<file path="config.mk">
export PLATFORM = ihp-sg13g2
export DESIGN_NAME = iq_frame_packer
export DESIGN_NICKNAME = d
export VERILOG_FILES = /design/src/rtl/iq_frame_packer.sv
export SDC_FILE = /design/constraint.sdc
export NUM_CORES = 1
export LEC_CHECK = 0
export BUFFER_PORTS_ARGS = -buffer_cell sg13g2_buf_1
export CAP_MARGIN = 10
export CORE_MARGIN = 25
export CORE_UTILIZATION = 61
export DETAILED_ROUTE_END_ITERATION = 10
export PLACE_DENSITY = 0.81
export SLEW_MARGIN = 20
export SYNTH_ARGS = -nofsm -noshare
export SYNTH_HDL_FRONTEND = slang
export SYNTH_SLANG_ARGS = --single-unit
</file>
<file path="constraint.sdc">
create_clock -name csi_clk -period 2.2 [get_ports csi_clk]
set_input_delay 0.11 -clock csi_clk [delete_from_list [all_inputs] [get_ports csi_clk]]
set_output_delay 0.11 -clock csi_clk [all_outputs]
set_load 0.05 [all_outputs]
</file>
<file path="src/rtl/iq_frame_packer.sv">
// IQ sample FIFO with optional frame header insertion for the FX2LP sender.
// Define IQ_FRAME_HEADER_EN to enable header/seq framing; default is a plain FIFO.
module iq_frame_packer #(
   parameter int FIFO_DEPTH    = 32,
   parameter int PAYLOAD_WORDS = 16
) (
   input  logic        csi_clk,
   input  logic        rsi_reset,
   input  logic [31:0] asi_in0_data,
   input  logic        asi_in0_valid,
   output logic [31:0] aso_out0_data,
   output logic        aso_out0_valid,
   input  logic        aso_out0_ready,
   output logic        coe_overflow
);

   localparam int AW = $clog2(FIFO_DEPTH);
   localparam logic [AW:0] DEPTH_L = (AW+1)'(FIFO_DEPTH);

   if (FIFO_DEPTH < 8 || FIFO_DEPTH > 256 ||
       (FIFO_DEPTH & (FIFO_DEPTH - 1)) != 0 ||
       PAYLOAD_WORDS < 1 || PAYLOAD_WORDS > FIFO_DEPTH) begin : g_bad_param
      $error("iq_frame_packer: illegal FIFO_DEPTH/PAYLOAD_WORDS");
   end

   logic [31:0] r_mem [FIFO_DEPTH];
   logic [AW:0] r_wptr;
   logic [AW:0] r_rptr;
   logic [AW:0] w_occ;
   logic [31:0] w_head;
   logic        w_full;
   logic        w_push;
   logic        w_pop;
   logic        w_drop;
   logic        w_xfer;
   logic        r_ovf;

   // Pointers are one bit wider than the index so full and empty differ.
   assign w_occ  = r_wptr - r_rptr;
   assign w_full = (w_occ == DEPTH_L);
   assign w_head = r_mem[r_rptr[AW-1:0]];
   assign w_xfer = aso_out0_valid & aso_out0_ready;
   // A pop in the same cycle frees a slot, so a full FIFO still takes the push.
   assign w_push = asi_in0_valid & (~w_full | w_pop);
   assign w_drop = asi_in0_valid & w_full & ~w_pop;

   assign coe_overflow = r_ovf;

   // Sample storage; no reset needed since occupancy guards every read.
   always_ff @(posedge csi_clk) begin
      if (w_push) begin
         r_mem[r_wptr[AW-1:0]] <= asi_in0_data;
      end
   end

   // Read/write pointers, wrapping naturally modulo the pointer width.
   always_ff @(posedge csi_clk or posedge rsi_reset) begin
      if (rsi_reset) begin
         r_wptr <= '0;
         r_rptr <= '0;
      end else begin
         if (w_push) r_wptr <= r_wptr + 1'b1;
         if (w_pop)  r_rptr <= r_rptr + 1'b1;
      end
   end

`ifdef IQ_FRAME_HEADER_EN

   typedef enum logic [1:0] {
      S_IDLE,
      S_HEADER,
      S_PAYLOAD
   } state_t;

   localparam logic [AW:0] PW_L   = (AW+1)'(PAYLOAD_WORDS);
   localparam logic [AW:0] LAST_L = (AW+1)'(PAYLOAD_WORDS - 1);

   state_t      r_state;
   state_t      w_next;
   logic [15:0] r_seq;
   logic [AW:0] r_cnt;
   logic        w_hdr_xfer;

   assign w_hdr_xfer = w_xfer & (r_state == S_HEADER);
   assign w_pop      = w_xfer & (r_state == S_PAYLOAD);

   // State register.
   always_ff @(posedge csi_clk or posedge rsi_reset) begin
      if (rsi_reset) r_state <= S_IDLE;
      else           r_state <= w_next;
   end

   // Next state: start a frame only once a full payload is buffered.
   always_comb begin
      w_next = r_state;
      unique case (r_state)
         S_IDLE: begin
            if (w_occ >= PW_L) w_next = S_HEADER;
         end
         S_HEADER: begin
            if (w_xfer) w_next = S_PAYLOAD;
         end
         S_PAYLOAD: begin
            if (w_xfer && r_cnt == LAST_L) w_next = S_IDLE;
         end
         default: w_next = S_IDLE;
      endcase
   end

   // Output decode: header word, show-ahead FIFO head, or idle zero.
   always_comb begin
      aso_out0_valid = 1'b0;
      aso_out0_data  = '0;
      unique case (r_state)
         S_HEADER: begin
            aso_out0_valid = 1'b1;
            aso_out0_data  = {8'hA5, r_ovf, 7'b0, r_seq};
         end
         S_PAYLOAD: begin
            aso_out0_valid = 1'b1;
            aso_out0_data  = w_head;
         end
         default: begin
            aso_out0_valid = 1'b0;
            aso_out0_data  = '0;
         end
      endcase
   end

   // Frame sequence number and payload word counter.
   always_ff @(posedge csi_clk or posedge rsi_reset) begin
      if (rsi_reset) begin
         r_seq <= '0;
         r_cnt <= '0;
      end else if (w_hdr_xfer) begin
         r_seq <= r_seq + 16'd1;
         r_cnt <= '0;
      end else if (w_pop) begin
         r_cnt <= r_cnt + 1'b1;
      end
   end

   // Sticky drop flag, cleared when a header reports it downstream.
   always_ff @(posedge csi_clk or posedge rsi_reset) begin
      if (rsi_reset) r_ovf <= 1'b0;
      else           r_ovf <= w_drop | (r_ovf & ~w_hdr_xfer);
   end

`else

   logic w_empty;

   assign w_empty = (w_occ == '0);
   assign w_pop   = w_xfer;

   // Plain FIFO output: head word whenever anything is buffered.
   always_comb begin
      aso_out0_valid = ~w_empty;
      aso_out0_data  = w_empty ? 32'd0 : w_head;
   end

   // Sticky drop flag, cleared only by reset.
   always_ff @(posedge csi_clk or posedge rsi_reset) begin
      if (rsi_reset) r_ovf <= 1'b0;
      else           r_ovf <= r_ovf | w_drop;
   end

`endif

endmodule

</file>
<file path="ihp-sg13g2_excerpts/config.mk">
# Some lines of ihp-sg13g2/config.mk
# A value set with ?= is a default, which the design's own settings replace.
export DONT_USE_CELLS += \
sg13g2_lgcp_1 \
sg13g2_sighold \
sg13g2_slgcp_1 \
sg13g2_dfrbp_2
export IO_PLACER_V ?= Metal2
export IO_PLACER_H ?= Metal3
export MIN_ROUTING_LAYER    ?= Metal2
export MAX_ROUTING_LAYER    ?= Metal5
</file>
<file path="ihp-sg13g2_excerpts/tech.lef">
# Some lines of ihp-sg13g2/lef/sg13g2_tech.lef
LAYER Metal1
  TYPE ROUTING ;
  DIRECTION HORIZONTAL ;
  PITCH 0.42 ;
  WIDTH 0.16 ;
END Metal1
LAYER Metal2
  TYPE ROUTING ;
  DIRECTION VERTICAL ;
  PITCH 0.48 ;
  WIDTH 0.20 ;
END Metal2
LAYER Metal3
  TYPE ROUTING ;
  DIRECTION HORIZONTAL ;
  PITCH 0.42 ;
  WIDTH 0.20 ;
END Metal3
LAYER Metal4
  TYPE ROUTING ;
  DIRECTION VERTICAL ;
  PITCH 0.48 ;
  WIDTH 0.20 ;
END Metal4
LAYER Metal5
  TYPE ROUTING ;
  DIRECTION HORIZONTAL ;
  PITCH 0.42 ;
  WIDTH 0.20 ;
END Metal5
# Some lines of ihp-sg13g2/lef/sg13g2_stdcell.lef
SITE CoreSite
  CLASS CORE ;
  SIZE 0.48 BY 3.78 ;
END CoreSite
</file>
<file path="ihp-sg13g2_excerpts/setRC.tcl">
# Some lines of ihp-sg13g2/setRC.tcl
# kohm/um and pF/um, for estimates until the routed wires are extracted.
set_layer_rc -layer Metal2 -resistance 2.53519E-03 -capacitance 1.69121E-04
set_layer_rc -layer Metal3 -resistance 1.54329E-03 -capacitance 1.82832E-04
set_layer_rc -layer Metal4 -resistance 6.31424E-04 -capacitance 1.66454E-04
set_layer_rc -layer Metal5 -resistance 6.84051E-04 -capacitance 8.57431E-05
set_wire_rc -signal -resistance 2.07259E-03 -capacitance 1.73072E-04
set_wire_rc -clock -resistance 2.48603E-03 -capacitance 1.44812E-04
</file>
<file path="ihp-sg13g2_excerpts/cells.lib">
/* Excerpt of the cell library that the flow read, with its values unchanged. Cells: for some kinds
   of gate, the type with the most instances after synthesis of the first run. Some cells of the
   worst setup path after layout of the first run are included. Some of that path's arcs have their
   delay table, in full. Everything else is left out. */
/* ihp-sg13g2/lib/sg13g2_stdcell_typ_1p20V_25C.lib */
library (sg13g2_stdcell_typ_1p20V_25C) {
  delay_model : table_lookup;
  capacitive_load_unit (1,pf);
  leakage_power_unit : "1pW";
  time_unit : "1ns";
  voltage_unit : "1V";
  nom_temperature : 25;
  nom_voltage : 1.2;
  operating_conditions (sg13g2_stdcell_typ_1p20V_25C) {
    process : 1;
    temperature : 25;
    voltage : 1.2;
  }
  lu_table_template (TIMING_DELAY_7x7ds1) {
    variable_1 : input_net_transition;
    variable_2 : total_output_net_capacitance;
  }
  cell (sg13g2_buf_1) {
    area : 7.2576;
    cell_leakage_power : 110.317;
    pin (X) {
      direction : "output";
      function : "A";
      max_capacitance : 0.3;
    }
    pin (A) {
      direction : "input";
      capacitance : 0.00226339;
    }
  }
  cell (sg13g2_buf_2) {
    area : 9.072;
    pin (X) {
      direction : "output";
      function : "A";
      max_capacitance : 0.6;
      timing () {
        related_pin : "A";
        timing_sense : positive_unate;
        timing_type : combinational;
        cell_rise (TIMING_DELAY_7x7ds1) {
          index_1 ("0.0186, 0.0966, 0.174, 0.3294, 0.6408, 1.263, 2.5074");
          index_2 ("0.001, 0.0468, 0.078, 0.1296, 0.216, 0.36, 0.6");
          values ( \
            "0.0560683, 0.126202, 0.169967, 0.241918, 0.362315, 0.562233, 0.895548", \
            "0.0935084, 0.164723, 0.20844, 0.280341, 0.400506, 0.601202, 0.934418", \
            "0.117733, 0.190429, 0.234213, 0.306203, 0.42641, 0.626761, 0.960431", \
            "0.152792, 0.229717, 0.272788, 0.344359, 0.46425, 0.664215, 0.997503", \
            "0.200937, 0.287749, 0.330368, 0.401223, 0.520785, 0.719891, 1.05289", \
            "0.26609, 0.368462, 0.411913, 0.48229, 0.601108, 0.800279, 1.13212", \
            "0.354724, 0.48041, 0.528316, 0.600564, 0.719995, 0.917843, 1.24889" \
          );
        }
      }
    }
    pin (A) {
      direction : "input";
      capacitance : 0.00261926;
    }
  }
  cell (sg13g2_dfrbpq_1) {
    area : 48.9888;
    cell_leakage_power : 510.516;
    pin (Q) {
      direction : "output";
      function : "IQ";
      max_capacitance : 0.3;
    }
    pin (CLK) {
      direction : "input";
      capacitance : 0.00276968;
    }
    pin (D) {
      direction : "input";
      capacitance : 0.00141962;
    }
    pin (RESET_B) {
      direction : "input";
      capacitance : 0.00508666;
    }
    ff (IQ,IQN) {
      clear : "RESET_B'";
      clocked_on : "CLK";
      next_state : "D";
    }
  }
  cell (sg13g2_mux2_1) {
    area : 18.144;
    cell_leakage_power : 246.339;
    pin (X) {
      direction : "output";
      function : "(!S*A0)+(S*A1)";
      max_capacitance : 0.3;
    }
    pin (A0) {
      direction : "input";
      capacitance : 0.00278055;
    }
    pin (A1) {
      direction : "input";
      capacitance : 0.00288461;
    }
    pin (S) {
      direction : "input";
      capacitance : 0.00505031;
    }
  }
  cell (sg13g2_nand2_1) {
    area : 7.2576;
    cell_leakage_power : 81.2456;
    pin (Y) {
      direction : "output";
      function : "!(A*B)";
      max_capacitance : 0.3;
    }
    pin (A) {
      direction : "input";
      capacitance : 0.00288593;
    }
    pin (B) {
      direction : "input";
      capacitance : 0.00297812;
    }
  }
  cell (sg13g2_nor3_2) {
    area : 16.3296;
    pin (Y) {
      direction : "output";
      function : "!(A+B+C)";
      max_capacitance : 0.6;
      timing () {
        related_pin : "A";
        timing_sense : negative_unate;
        timing_type : combinational;
        cell_rise (TIMING_DELAY_7x7ds1) {
          index_1 ("0.0186, 0.0966, 0.174, 0.3294, 0.6408, 1.263, 2.5074");
          index_2 ("0.001, 0.0468, 0.078, 0.1296, 0.216, 0.36, 0.6");
          values ( \
            "0.0698204, 0.274513, 0.411829, 0.638429, 1.01783, 1.65016, 2.70379", \
            "0.0948904, 0.301871, 0.439684, 0.66699, 1.04692, 1.67923, 2.73304", \
            "0.109775, 0.323608, 0.461461, 0.688967, 1.06903, 1.70201, 2.75691", \
            "0.128533, 0.362803, 0.502901, 0.731004, 1.11134, 1.74478, 2.79978", \
            "0.149125, 0.428172, 0.57874, 0.814054, 1.19694, 1.83053, 2.88534", \
            "0.168562, 0.527175, 0.698296, 0.957682, 1.35908, 2.00138, 3.05584", \
            "0.199321, 0.666973, 0.881741, 1.18385, 1.63132, 2.31513, 3.39595" \
          );
        }
      }
    }
    pin (A) {
      direction : "input";
      capacitance : 0.00575969;
    }
    pin (B) {
      direction : "input";
      capacitance : 0.0057518;
    }
    pin (C) {
      direction : "input";
      capacitance : 0.00557185;
    }
  }
}
</file>
# ---- Use of the excerpt's cells after synthesis of the first run
# lib_cell n total_area_um2
set synth_cell_usage {}
lappend synth_cell_usage {dfrbpq_1 1037 50801.4}
lappend synth_cell_usage {mux2_1 1024 18579.5}
lappend synth_cell_usage {buf_1 214 1553.1}
lappend synth_cell_usage {nand2_1 77 558.8}
lappend synth_cell_usage {buf_2 14 127.0}
lappend synth_cell_usage {nor3_2 3 49.0}
lappend synth_cell_usage {{other types (28)} 622 17369.2}
lappend synth_cell_usage {{all cells} 2991 89038.0}

# ---- Slew, load and delay along the final worst setup path of the first run
# Loads are pin plus wire capacitance. Wire resistance can move a delay away from a plain table lookup.
dict set report layout_launch {
  kind {reg-to-reg}
  launch_clock_arrival_ns 0.4012
}
# lib_cell arc edge_in_out input_wire_delay_ns input_slew_ns load_pF arc_delay_ns
set layout_arcs {}
lappend layout_arcs {dfrbpq_2 {CLK -> Q} {rise -> rise} 0.0000 0.0263 0.0314 0.2186}
lappend layout_arcs {inv_2 {A -> Y} {rise -> fall} 0.0002 0.0745 0.0275 0.0724}
lappend layout_arcs {nor4_2 {B -> Y} {fall -> rise} 0.0006 0.0586 0.0192 0.2288}
lappend layout_arcs {buf_1 {A -> X} {rise -> rise} 0.0003 0.2134 0.0090 0.1352}
lappend layout_arcs {nor4_1 {A -> Y} {rise -> fall} 0.0001 0.0505 0.0083 0.0632}
lappend layout_arcs {nor3_2 {A -> Y} {fall -> rise} 0.0001 0.0560 0.0103 0.1238}
lappend layout_arcs {or4_1 {D -> X} {rise -> rise} 0.0001 0.1040 0.0113 0.1277}
lappend layout_arcs {buf_2 {A -> X} {rise -> rise} 0.0001 0.0589 0.0335 0.1251}
lappend layout_arcs {buf_1 {A -> X} {rise -> rise} 0.0003 0.0778 0.0207 0.1332}
lappend layout_arcs {nand4_1 {B -> Y} {rise -> fall} 0.0001 0.0922 0.0174 0.2300}
lappend layout_arcs {buf_2 {A -> X} {fall -> fall} 0.0002 0.2337 0.0381 0.1874}
lappend layout_arcs {buf_1 {A -> X} {fall -> fall} 0.0011 0.0756 0.0456 0.1818}
lappend layout_arcs {mux2_1 {S -> X} {fall -> rise} 0.0002 0.1460 0.0047 0.1736}
dict set report layout_path_end {
  arrival_ns 2.4052
  t_required_ns 2.4782
  slack_ns 0.0730
}

==> results of run 1 <==
==> metrics by stage <==
stage,utilization [%],area [sq um],power (mW),setup slack (ns),hold WS (ns)
global placement,66.76,96300,60.46,0.05493,0.2988
floorplan,-,96460,55.22,0.4948,0.2578
finish,73.33,105800,79.42,0.07296,0.07272
detailed placement,66.76,96300,60.93,0.03848,0.3026
CTS,73.09,105400,79.12,-0.01019,0.004098
global route,73.33,105800,81.80,-0.03742,0.01452
==> logic make-up (layout without fill, tap and decap cells) <==
family / Yosys count / in the layout / synth area share [%]
AO/OA/AOI/OAI: 37 / 37 / 0.3851
buffers and inverters: 376 / 753 / 5.897
XOR/XNOR: 16 / 16 / 0.2608
flip-flops: 1037 / 1037 / 57.06
multiplexers: 1344 / 1344 / 34.56
other: 1 / 1024 / 0.008151
AND/OR/NAND/NOR: 180 / 180 / 1.832
==> area by class of cell <==
class                   count  area (sq um)
repair buffers            562          6174
fillers                  5256         38460
clock buffers             182          8234
flip-flops and latches   1037         50810
inverters                   9         52.62
multi-input cells        1577         33080
tie cells                1024          7432
==> cells in the final DEF (no fill, tap or decap), drive strengths merged <==
cell type,synthesis,layout
xor2,5,5
or2,2,2
or4,3,3
nor2b,9,9
nor3,9,9
nand2b,6,6
inv,9,9
mux2,1024,1024
nand2,91,91
and3,3,3
dfrbpq,1037,1037
a21o,1,1
o21ai,1,1
tiehi,1,1024
buf,367,717
dlygate4sd3,0,27
nand3b,9,9
and4,1,1
xnor2,11,11
nand3,11,11
a21oi,33,33
nand4,7,7
nor2,23,23
mux4,320,320
a22oi,2,2
nor4,6,6
==> path summary, 6_finish.rpt <==
path                                         from                     end  slack, ns  depth (start not counted)
max                         r_rptr[0]$_DFFE_PP0P_  r_mem[0][10]$_DFFE_PP_       0.07                         12
min                               asi_in0_data[5]  r_mem[28][5]$_DFFE_PP_       0.07                          2
max reg2reg                 r_rptr[0]$_DFFE_PP0P_  r_mem[0][10]$_DFFE_PP_       0.07                         12
min reg2reg                r_mem[5][10]$_DFFE_PP_  r_mem[5][10]$_DFFE_PP_       0.31                          1
max in group asynchronous               rsi_reset   r_rptr[3]$_DFFE_PP0P_       1.81                          3
min in group asynchronous               rsi_reset   r_wptr[1]$_DFFE_PP0P_       0.10                          2
==> flip-flops by register name, summed over array words and instances (netlist names) <==
signal,flops
r_mem,1024
r_wptr,6
r_rptr,6
coe_overflow,1
==> where the power goes <==
group	switching, mW	internal (mW)	total, mW
Sequential	2.85	36.4	39.2
Clock	5.84	12.0	17.8
Combinational	8.67	13.7	22.4
Total	17.4	62.1	79.4
==> repair_timing <==
action | CTS | global route
setup endpoints to repair | 33 | 610
hold endpoints to repair | 98 | 0
setup buffers | 2 | 8
resized for setup | 136 | 56
pin swaps | 2 | 4
hold buffers | 27 | 0
==> worst register-to-register path, stage by stage (launching register included) <==
cell and delay [ns]:
sg13g2_dfrbpq_2 0.22, sg13g2_inv_2 0.07, sg13g2_nor4_2 0.23, sg13g2_buf_1 0.14
sg13g2_nor4_1 0.06, sg13g2_nor3_2 0.12, sg13g2_or4_1 0.13, sg13g2_buf_2 0.13
sg13g2_buf_1 0.13, sg13g2_nand4_1 0.23, sg13g2_buf_2 0.19, sg13g2_buf_1 0.18
sg13g2_mux2_1 0.17
==> routing by layer <==
layer / up-vias / part of all wire [%] / GRT usage (%)
Metal3: 389 / 44 / 18.27
Metal5: - / 0.0090 / 0
Metal2: 13150 / 54 / 27.36
Metal4: 2 / 1.7 / 0.1720
Metal1: 13980 / - / -
==> run summary, run 1 <==
The tools report the initial antenna violation count as 0. In the global route stage, overall resource usage came out at 11.24%. STA puts the critical path data arrival time at 2.41 ns. The post-route netlist has 11.71% of its cells at a drive strength greater than 1.

The count of cells in the finished layout, fillers not included, comes to 4391. Across the run, the number of max-cap violations was 0. The logs give 29970 for the number of global-route vias before repair and 0.01994 ns for the largest clock skew in the final design. The critical path in this run is classified as reg2reg.

The final layout contains 4426 nets. For the cell count after synthesis, the log shows 2991. After clock tree synthesis, the clock-pin slew on the worst setup and hold paths is 0.03 ns.

The top cell type by area accounts for 57.06% of the synthesized area. Entering global routing, the biggest net connects 17 pins. For this design the ratio of total power to cell area is 750.8 nW/um^2. The run gives 57.06% as the part of the Yosys area used for sequential elements. The tools report the critical path endpoint category as a flip-flop. After layout, the worst path uses 96.68% of the clock period. The flow ran to the end, but the final reports show violations. CTS placed an instance of sg13g2_buf_16 at the clock tree root. Together, buffers and inverters on the worst path number 6. After detailed routing, the number of vias per cell comes to 6.268.

Summing every instance area after synthesis gives 89040 sq um. After detailed routing, the wire length on Metal2 is 89800 um. Global routing finished with a remaining overflow of 0. The run gives 1374 as the number of design-rule violations left by the first detailed-router iteration. After detailed placement, the design holds a cell count of 4172.

Static leakage power: 3327 nW. On the critical path the largest part of the delay comes from buffers and inverters. TritonCTS built the clock tree. The logs give 70 for the number of primary I/O pins and 0.41 ns for the clock latency at the later pin of the worst-skew pair.

The logs give 0 for the number of routed nets with antenna violations and 0 ns for the total negative setup slack. Static timing analysis puts the maximum clock frequency at 470.1 MHz. The largest total area in the synthesized netlist belongs to sg13g2_dfrbpq_1. The transition at the pin with the smallest max-transition slack came out at 0.3426 ns. The mean instance size in the synthesized netlist works out to 29.77 sq um. The DRC violations left came out at 0.

The tightest min-delay check is of the in2reg type. The most used flip-flop cell after synthesis is sg13g2_dfrbpq_1. IR analysis of the VDD net gives a maximum drop of 0.01082 V. Dividing the detail-routed wire length by the instance count gives 37.90 um. The floorplan step set the die height to 432.1 um. The clock passes through at most 4 buffers. For the number of antenna cells inserted, the log shows 0. Headroom to the max-slew limit came out at 86.34%. Number of CTS-inserted buffers: 179. The run gives 0 as the number of well taps. In this run, synthesis produced a sequential element count of 1037. In this run the core area contains 100 standard-cell rows.

The logs give 1 for the number of warning messages in the yosys log and 0.4801 for the global placer's final weighted congestion. The tools report the number of max-fanout violations in the final report as 1. The cell with the most instances after synthesis is sg13g2_dfrbpq_1. Buffers placed on the I/O ports in this run total 69. In the post-synthesis netlist, the biggest area contributors are sg13g2_dfrbpq_1 57%, sg13g2_mux2_1 21%, sg13g2_mux4_1 14%. Relative to the synthesized area, the layout overhead comes to 18.80%. For this run, the slowest stage of the critical path takes 0.23 ns. The checks that failed: max-fanout violations.

The total routed wirelength was 166400 um. For the wire length on Metal4, the log shows 2850 um. For the number of distinct library cells after synthesis, the log shows 34. The routed layout has 27520 vias. The initial utilization of the core area, before any placement, comes to 61.73%. On the critical path, the stage with the largest delay is an instance of sg13g2_nor4_2. The x dimension of the die is 432.1 um, and the placeable core area is 144200 sq um. The global-route wire length before repair came out at 243800 um.

STA puts the critical path data required time at 2.48 ns. Summed over all nets, wire length on Metal3 after detailed routing comes to 73740 um. The floorplan step defined a die boundary enclosing 186700 sq um. The tools report the nature of the critical path startpoint as a flip-flop.

The tools report the number of levels the H-tree was split into as 5. The run gives 0 as the final number of max-transition violations. The most prevalent standard cell on the critical path was sg13g2_buf_1. For the number of setup violations in the final report, the log shows 0.

Number of detailed-routing iterations run before antenna repair: 5. The HPWL after detailed placement is 121500 um. By count the netlist is led by 1037 x sg13g2_dfrbpq_1, 1024 x sg13g2_mux2_1, 320 x sg13g2_mux4_1.

Setup repair after global routing could not meet its margin everywhere. Final count of hold timing violations: 0. Clock tree synthesis found a total of 1037 sinks. The signal on the critical path passes through inv_2 -> nor4_2 -> buf_1 -> nor4_1 -> nor3_2 -> or4_1 -> buf_2 -> buf_1 -> nand4_1 -> buf_2 -> buf_1 -> mux2_1. The largest fanout of any net on the critical path was 7; the clock period minus worst slack was 2.127 ns.
Power figures use the tool's default switching activity.
==> run 2: changes to the inputs <==
- CORE_UTILIZATION: 61 -> 45
- PLACE_DENSITY: 0.81 -> not set
==> run 2 against run 1 <==
Against the previous run:
- the run still ends with max-fanout violations unresolved
- global-route usage fell by 2.4 points
- wire length rose by 1.5%
- via count fell by 2.4%
- largest cell class unchanged
- cell count rose by 0.68%
- non-clock buffer count rose by 30
- design area rose by 0.86%
- critical endpoint is now r_mem[7][0]$_DFFE_PP_
- sequential power barely moved
- clock skew fell by 0.010 ns
- die area rose by 31%
- clock-buffer cell count did not move
- combinational power barely moved
- highest routed layer unchanged
==> run summary, run 2 (synthesis gave the netlist of run 1 again) <==
The run gives 0 (unchanged) as the final count of hold timing violations. The number of setup violations in the final report was 0 (unchanged); the clock period minus worst slack was 2.074 ns (was 2.127 ns). The placed wire-length estimate came out at 121700 um (was 121500 um).

The tools report the number of CTS-inserted buffers as 179 (unchanged). The number of design-rule violations left by the first detailed-router iteration was 1125 (was 1374); the net switching fraction of the power was 21.64% (was 21.85%). Class of the tightest hold or removal check: in2reg (unchanged).

For the maximum number of pins on one net before global-route repair, the log shows 17 (unchanged). The clock latency at the later pin of the worst-skew pair was 0.42 ns (was 0.41 ns). The number of rows in the core area was 117 (was 100); the area of all placed cells without fillers was 106700 sq um (was 105800 sq um).

Number of max-fanout violations in the final report: 1 (unchanged). The DRC violations left is 0 (unchanged). Average vias per placed instance: 6.074 (was 6.268). Total power density per cell area: 745.9 nW/um^2 (was 750.8 nW/um^2).

The global placer's final weighted congestion is 0.4810 (was 0.4801). Setup repair after global routing could not meet its margin everywhere. The routed length per placed instance came out at 38.20 um (was 37.90 um). For the number of detailed-routing iterations run before antenna repair, the log shows 4 (was 5). The via count of the routed design is 26850 (was 27520).

The required time at the worst-slack endpoint is 2.49 ns (was 2.48 ns). The tools report the number of sinks driven by the clock tree as 1037 (unchanged). The tools report the detailed-routing wirelength on Metal2 as 88120 um (was 89800 um).

The logs give 0 (unchanged) for the number of well taps and 0.01662 V (was 0.01082 V) for the worst-case vdd ir drop. The relative max-transition margin was 83.09% (was 86.34%). The area of all sequential standard cells is 50820 sq um (was 50810 sq um). TritonCTS built the clock tree. The run finished, with violations left. The total area of multi-input combinational cells came out at 33110 sq um (was 33080 sq um). The placeable core area was 196400 sq um (was 144200 sq um).

Largest fanout of any net on the critical path: 8 (was 7). For the achievable frequency, the log shows 482.1 MHz (was 470.1 MHz). The root buffer cell was sg13g2_buf_16 (unchanged). Startpoint of the most critical setup path: r_rptr[2]$_DFFE_PP0P_ (was r_rptr[0]$_DFFE_PP0P_). Final number of max-transition violations: 0 (unchanged). The run gives 244800 sq um (was 186700 sq um) as the overall die area. The run gives 168900 um (was 166400 um) as the total routed wirelength. The run gives 0 (unchanged) as the number of routed nets with antenna violations. Logic gate share of total power: 28.4% (was 28.2%).

The flip-flop count of the largest register, all copies and words added was 1024 (unchanged); the sequential fraction of design power was 49.1% (was 49.4%). The area overhead of the layout relative to synthesis was 19.83% (was 18.80%); the number of levels the H-tree was split into was 5 (unchanged). The wire length on Metal4 came out at 1483 um (was 2850 um). The nature of the critical path startpoint is a flip-flop (unchanged).

For the max-cap check violation count, the log shows 0 (unchanged). Beginning of the worst register-to-register path: r_rptr[2]$_DFFE_PP0P_ (was r_rptr[0]$_DFFE_PP0P_). The buffer levels on the longest clock path is 4 (unchanged), and the power dissipated by switching net loads is 17.22 mW (was 17.35 mW).

The x dimension of the die is 494.8 um (was 432.1 um). Violations in the final reports: max-fanout violations (unchanged). The transition at the pin with the smallest max-transition slack is 0.4240 ns (was 0.3426 ns). The tools report the number of fill cells in the layout as 9641 (was 5256). The quantity of I/O buffers inserted on ports was 69 (unchanged); the global-route wire length before repair was 246000 um (was 243800 um). The share of layout cells above drive strength 1 is 12.46% (was 11.71%), and the internal power is 62.36 mW (was 62.06 mW). Instance count after placement with tap cells included: 4190 (was 4172).

Leading cell types in the layout, fill and taps excluded: 1029 x sg13g2_dfrbpq_1, 1024 x sg13g2_mux2_1, 1024 x sg13g2_tiehi (was 1032 x sg13g2_dfrbpq_1, 1024 x sg13g2_mux2_1, 1024 x sg13g2_tiehi). The tools report the arrival time of the worst setup path as 2.36 ns (was 2.41 ns). The remaining global-route overflow came out at 0 (unchanged). The non-filler instance count after layout was 4421 (was 4391); the initial antenna violation count was 1 (was 0).

The tools report the number of global-route vias before repair as 29740 (was 29970). The tools report the effective utilization at floorplan as 45.34% (was 61.73%). The run gives 6474 nW (was 3327 nW) as the static leakage power. The number of antenna cells inserted came out at 0 (unchanged).

The post-layout total power came out at 79.59 mW (was 79.42 mW). The ratio of final minimum period to clock period was 94.28% (was 96.68%); the total length of routed Metal3 wires was 79260 um (was 73740 um). Most common library cell in the layout ignoring fill and taps: sg13g2_dfrbpq_1 (unchanged).

Critical path endpoint category: a flip-flop (unchanged). The total placed instance area is 96860 sq um (was 96300 sq um), and the clock transition at the registers of the reported paths is 0.02 ns (was 0.03 ns). For the overall fraction of global-route tracks in use, the log shows 8.874% (was 11.24%). The number of primary I/O pins was 70 (unchanged); the share of total power in the clock network was 22.5% (about the same). The tools report the hold path startpoint as asi_in0_data[25] (was asi_in0_data[5]).

The layout net count was 4456 (was 4426). The type of the worst setup path is reg2reg (unchanged). The largest clock skew in the final design was 0.009751 ns (was 0.01994 ns); the die boundary height was 494.8 um (was 432.1 um).
run 2: cell count changes in the layout (fill, tap and decap cells not counted), moves of 2 or more:
| cell | delta |
|---|---|
| sg13g2_buf_4 | +34 |
| sg13g2_buf_2 | -29 |
| sg13g2_buf_8 | +21 |
| sg13g2_dlygate4sd3_1 | +5 |
| sg13g2_a21oi_1 | -4 |
| sg13g2_a21oi_2 | +4 |
| sg13g2_buf_1 | -3 |
| sg13g2_dfrbpq_1 | -3 |
| sg13g2_dfrbpq_2 | +3 |
| sg13g2_buf_16 | +2 |
run 2: power by group through the flow:
| stage | registers (mW) | logic, mW | clock network, mW |
|---|---|---|---|
| after global placement | 39.2 | 21.8 | 0 |
| after floorplan | 38.1 | 17.1 | 0 |
| after CTS | 39.1 | 22.5 | 18.0 |
| after detailed placement | 39.3 | 21.9 | 0 |
| final | 39.0 | 22.6 | 17.9 |
| after global routing | 39.7 | 24.0 | 18.7 |
run 2: per-stage QoR:
step	hold slack, ns	worst slack (ns)	utilization [%]	TNS, ns
after floorplan	0.2578	0.4948	-	0
after global placement	0.3002	0.01215	49.33	0
after detailed placement	0.3023	-0.002911	49.33	-0.002911
after CTS	0.02618	-0.04531	54.09	-0.07876
after global routing	0.03766	-0.02230	54.34	-0.09345
final	0.1198	0.1259	54.34	0
run 2: final cells by class:
class                           count  area share [%]
Clock buffer                      182           7.717
Multi-Input combinational cell   1577           31.03
Inverter                            9         0.04761
Sequential cell                  1037           47.63
Tie cell                         1024           6.965
Timing Repair Buffer              592           6.608
run 2: layer usage:
layer	vias to the layer above	GRT usage [%]	share of wire, %
Metal5	-	0	0.016
Metal4	4	0.04240	0.88
Metal3	216	15.22	47
Metal2	12610	20.71	52
Metal1	14020	-	-
run 2: worst paths after layout:
| check | endpoint | slack, ns | cells past startpoint |
|---|---|---|---|
| min in group asynchronous | r_wptr[5]$_DFFE_PP0P_ | 0.14 | 2 |
| hold / removal | r_mem[0][25]$_DFFE_PP_ | 0.12 | 3 |
| max in group asynchronous | r_wptr[0]$_DFFE_PP0P_ | 1.77 | 3 |
| hold reg to reg | r_rptr[5]$_DFFE_PP0P_ | 0.29 | 1 |
| setup / recovery | r_mem[7][0]$_DFFE_PP_ | 0.13 | 10 |
| setup reg to reg | r_mem[7][0]$_DFFE_PP_ | 0.13 | 10 |
run 2: repair_timing:
action / in CTS / in global routing
setup buffers: 6 / 11
endpoints found under the hold margin: 121 / 0
hold buffers: 32 / 0
setup endpoints to repair: 43 / 267
pin swaps: 5 / 12
gates cloned: 0 / 0
resized for setup: 158 / 75
run 2: critical path, stage by stage, from the launching register on:
cell             delay (ns)
sg13g2_dfrbpq_1        0.21
sg13g2_nand2b_1        0.12
sg13g2_a21o_2          0.17
sg13g2_nor4_1          0.21
sg13g2_nor3_2          0.10
sg13g2_or4_1           0.27
sg13g2_buf_2           0.17
sg13g2_nand3b_1        0.07
sg13g2_buf_1           0.13
sg13g2_buf_1           0.27
sg13g2_mux2_1          0.22
==> run 3: changes to the inputs <==
- CTS_BUF_LIST: not set -> sg13g2_buf_2 sg13g2_buf_4 sg13g2_buf_8
==> run 3 against run 2 <==
Against the previous run:
- the flow still finishes with violations (max-fanout violations)
- cell count is 0.45% higher
- critical path depth up 1
- wire length down 0.25%
- sequential share of layout area grew 1.5 points
- global-route usage hardly changed
- worst setup slack got worse by 0.025 ns
- clock-buffer cell count shrank 1
- first-iteration DRC count down 5.5%
- power shrank 8.4%
- design area is 3.1% lower
- via count about the same
- critical path type unchanged
- critical endpoint is now r_mem[19][19]$_DFFE_PP_
- highest routed layer unchanged
==> run summary, run 3 (synthesis gave the netlist of run 1 again) <==
The run finished, with violations left. Violations in the final reports: max-fanout violations (unchanged). The required time at the worst-slack endpoint was 2.54 ns (was 2.49 ns). Area overhead of the layout relative to synthesis: 16.09% (was 19.83%). Number of CTS-inserted buffers: 179 (unchanged).

The number of global-route vias before repair was 29770 (was 29740). Setup repair after global routing could not meet its margin everywhere. The run gives 0 (unchanged) as the remaining global-route overflow. Number of max-fanout violations in the final report: 1 (unchanged).

The run gives 1063 (was 1125) as the number of design-rule violations left by the first detailed-router iteration. The logs give 196400 sq um (unchanged) for the placeable core area and 9976 (was 9641) for the number of fill cells in the layout. Via count of the routed design: 26880 (was 26850).

The number of detailed-routing iterations run before antenna repair came out at 4 (unchanged). The tools report the number of rows in the core area as 117 (unchanged). The number of primary I/O pins is 70 (unchanged).

The ratio of final minimum period to clock period is 95.43% (was 94.28%), and the achievable frequency is 476.3 MHz (was 482.1 MHz). The area of all placed cells without fillers came out at 103400 sq um (was 106700 sq um). The tools report the initial antenna violation count as 1 (unchanged). Total placed instance area: 96860 sq um (unchanged).

The arrival time of the worst setup path is 2.44 ns (was 2.36 ns). The flip-flop count of the largest register, all copies and words added was 1024 (unchanged); the overall fraction of global-route tracks in use was 8.849% (was 8.874%). The clock latency at the later pin of the worst-skew pair is 0.47 ns (was 0.42 ns). The tools report the number of setup violations in the final report as 0 (unchanged). The tools report the max-cap check violation count as 0 (unchanged).

The type of the worst setup path was reg2reg (unchanged). The worst-case vdd ir drop was 0.009032 V (was 0.01662 V). The transition at the pin with the smallest max-transition slack is 0.3760 ns (was 0.4240 ns). Root buffer cell: sg13g2_buf_8 (was sg13g2_buf_16). The logs give 4474 (was 4456) for the layout net count and 0 (unchanged) for the final number of max-transition violations.

The maximum number of pins on one net before global-route repair was 17 (unchanged); the largest fanout of any net on the critical path was 8 (unchanged). The quantity of I/O buffers inserted on ports works out to 69 (unchanged). The most common library cell in the layout ignoring fill and taps is sg13g2_dfrbpq_1 (unchanged). The tools report the global-route wire length before repair as 245500 um (was 246000 um). Cell count of the worst reg-to-reg path: 11 (was 10). Leading cell types in the layout, fill and taps excluded: 1028 x sg13g2_dfrbpq_1, 1024 x sg13g2_mux2_1, 1024 x sg13g2_tiehi (was 1029 x sg13g2_dfrbpq_1, 1024 x sg13g2_mux2_1, 1024 x sg13g2_tiehi). For the post-layout total power, the log shows 72.91 mW (was 79.59 mW). The effective utilization at floorplan was 45.34% (unchanged). The x dimension of the die is 494.8 um (unchanged), and the share of layout cells above drive strength 1 is 12.83% (was 12.46%). The logs give 0.4810 (unchanged) for the global placer's final weighted congestion and 0 (unchanged) for the DRC violations left.

The tools report the number of levels the H-tree was split into as 5 (unchanged). The tools report the nature of the critical path startpoint as a flip-flop (unchanged). The run gives 6562 nW (was 6474 nW) as the static leakage power. The buffer levels on the longest clock path is 4 (unchanged).

The total power density per cell area was 705.4 nW/um^2 (was 745.9 nW/um^2); the number of sinks driven by the clock tree was 1037 (unchanged). Critical path endpoint category: a flip-flop (unchanged). The tools report the placed wire-length estimate as 121700 um (unchanged).

The class of the tightest hold or removal check is in2reg (unchanged). The final count of hold timing violations is 0 (unchanged). Clock transition at the registers of the reported paths: 0.03 ns (was 0.02 ns). The die boundary height came out at 494.8 um (unchanged).

The largest clock skew in the final design is 0.02210 ns (was 0.009751 ns), and the worst hold path depth is 2 (was 3). The number of routed nets with antenna violations is 0 (unchanged). The run gives 244800 sq um (unchanged) as the overall die area.

The clock period minus worst slack is 2.100 ns (was 2.074 ns). The routed length per placed instance is 37.93 um (was 38.20 um), and the average vias per placed instance is 6.052 (was 6.074). For the number of antenna cells inserted, the log shows 0 (unchanged). The number of well taps came out at 0 (unchanged). The run gives 85.01% (was 83.09%) as the relative max-transition margin. For the total routed wirelength, the log shows 168500 um (was 168900 um). TritonCTS built the clock tree.
run 3: cell count changes in the layout (fill, tap and decap cells not counted), moves of 7 or more:
cell and delta:
sg13g2_a21oi_2 +8, sg13g2_buf_8 +199, sg13g2_buf_2 -7, sg13g2_a21oi_1 -8, sg13g2_buf_16 -177
run 3: worst max-delay path, cell delays in order (launching register included):
cell,delay (ns)
sg13g2_dfrbpq_2,0.19
sg13g2_nor2b_2,0.10
sg13g2_nor4_2,0.25
sg13g2_nor4_2,0.10
sg13g2_buf_1,0.09
sg13g2_nor4_2,0.13
sg13g2_or4_1,0.21
sg13g2_buf_1,0.16
sg13g2_nand4_1,0.18
sg13g2_buf_4,0.17
sg13g2_buf_1,0.21
sg13g2_mux2_1,0.19
run 3: through the flow:
step	setup TNS, ns	hold WS [ns]	worst slack [ns]	instances	utilization, %
final	0	0.08586	0.1004	4441	52.64
after global routing	-0.7005	0.02783	-0.05745	4441	52.64
after CTS	-0.01459	0.02290	-0.008016	4417	52.21
after detailed placement	-0.002911	0.3023	-0.002911	4190	49.33
after global placement	0	0.3002	0.01215	4190	49.33
after floorplan	0	0.2578	0.4948	4014	-
run 3: repair_timing:
action                                 4_1_cts  5_1_grt
endpoints found under the hold margin      187        5
hold buffers                                33        1
pin swaps                                    8       13
setup endpoints to repair                   44      446
setup buffers                               10       23
resized for setup                          190       94
run 3: cell type report:
cell class / instances / area, sq um / share of cell area (%)
Timing Repair Buffer: 610 / 7620 / 7.373
Sequential cell: 1037 / 50820 / 49.16
Clock inverter: 3 / 16.33 / 0.01580
Tie cell: 1024 / 7432 / 7.190
Multi-Input combinational cell: 1577 / 33150 / 32.07
Clock buffer: 181 / 4269 / 4.130
Inverter: 9 / 54.43 / 0.05266
run 3: path summary, 6_finish.rpt:
kind	start	end	slack, ns
min	asi_in0_data[5]	r_mem[1][5]$_DFFE_PP_	0.09
min reg2reg	r_mem[19][8]$_DFFE_PP_	r_mem[19][8]$_DFFE_PP_	0.31
max	r_wptr[1]$_DFFE_PP0P_	r_mem[19][19]$_DFFE_PP_	0.10
min in group asynchronous	rsi_reset	r_rptr[3]$_DFFE_PP0P_	0.45
max reg2reg	r_wptr[1]$_DFFE_PP0P_	r_mem[19][19]$_DFFE_PP_	0.10
max in group asynchronous	rsi_reset	r_wptr[0]$_DFFE_PP0P_	1.45
run 3: per-layer routing:
metal	wire length [um]	track usage (%)	share of wire (%)
Metal3	79090	15.24	47
Metal5	78	0	0.046
Metal2	87710	20.57	52
Metal4	1583	0.04240	0.94
run 3: report_power, final:
group	total, mW	switching, mW	internal [mW]
Sequential	39.0	2.69	36.3
Combinational	23.0	8.70	14.3
Clock	11.0	4.89	6.08
Total	72.9	16.3	56.6
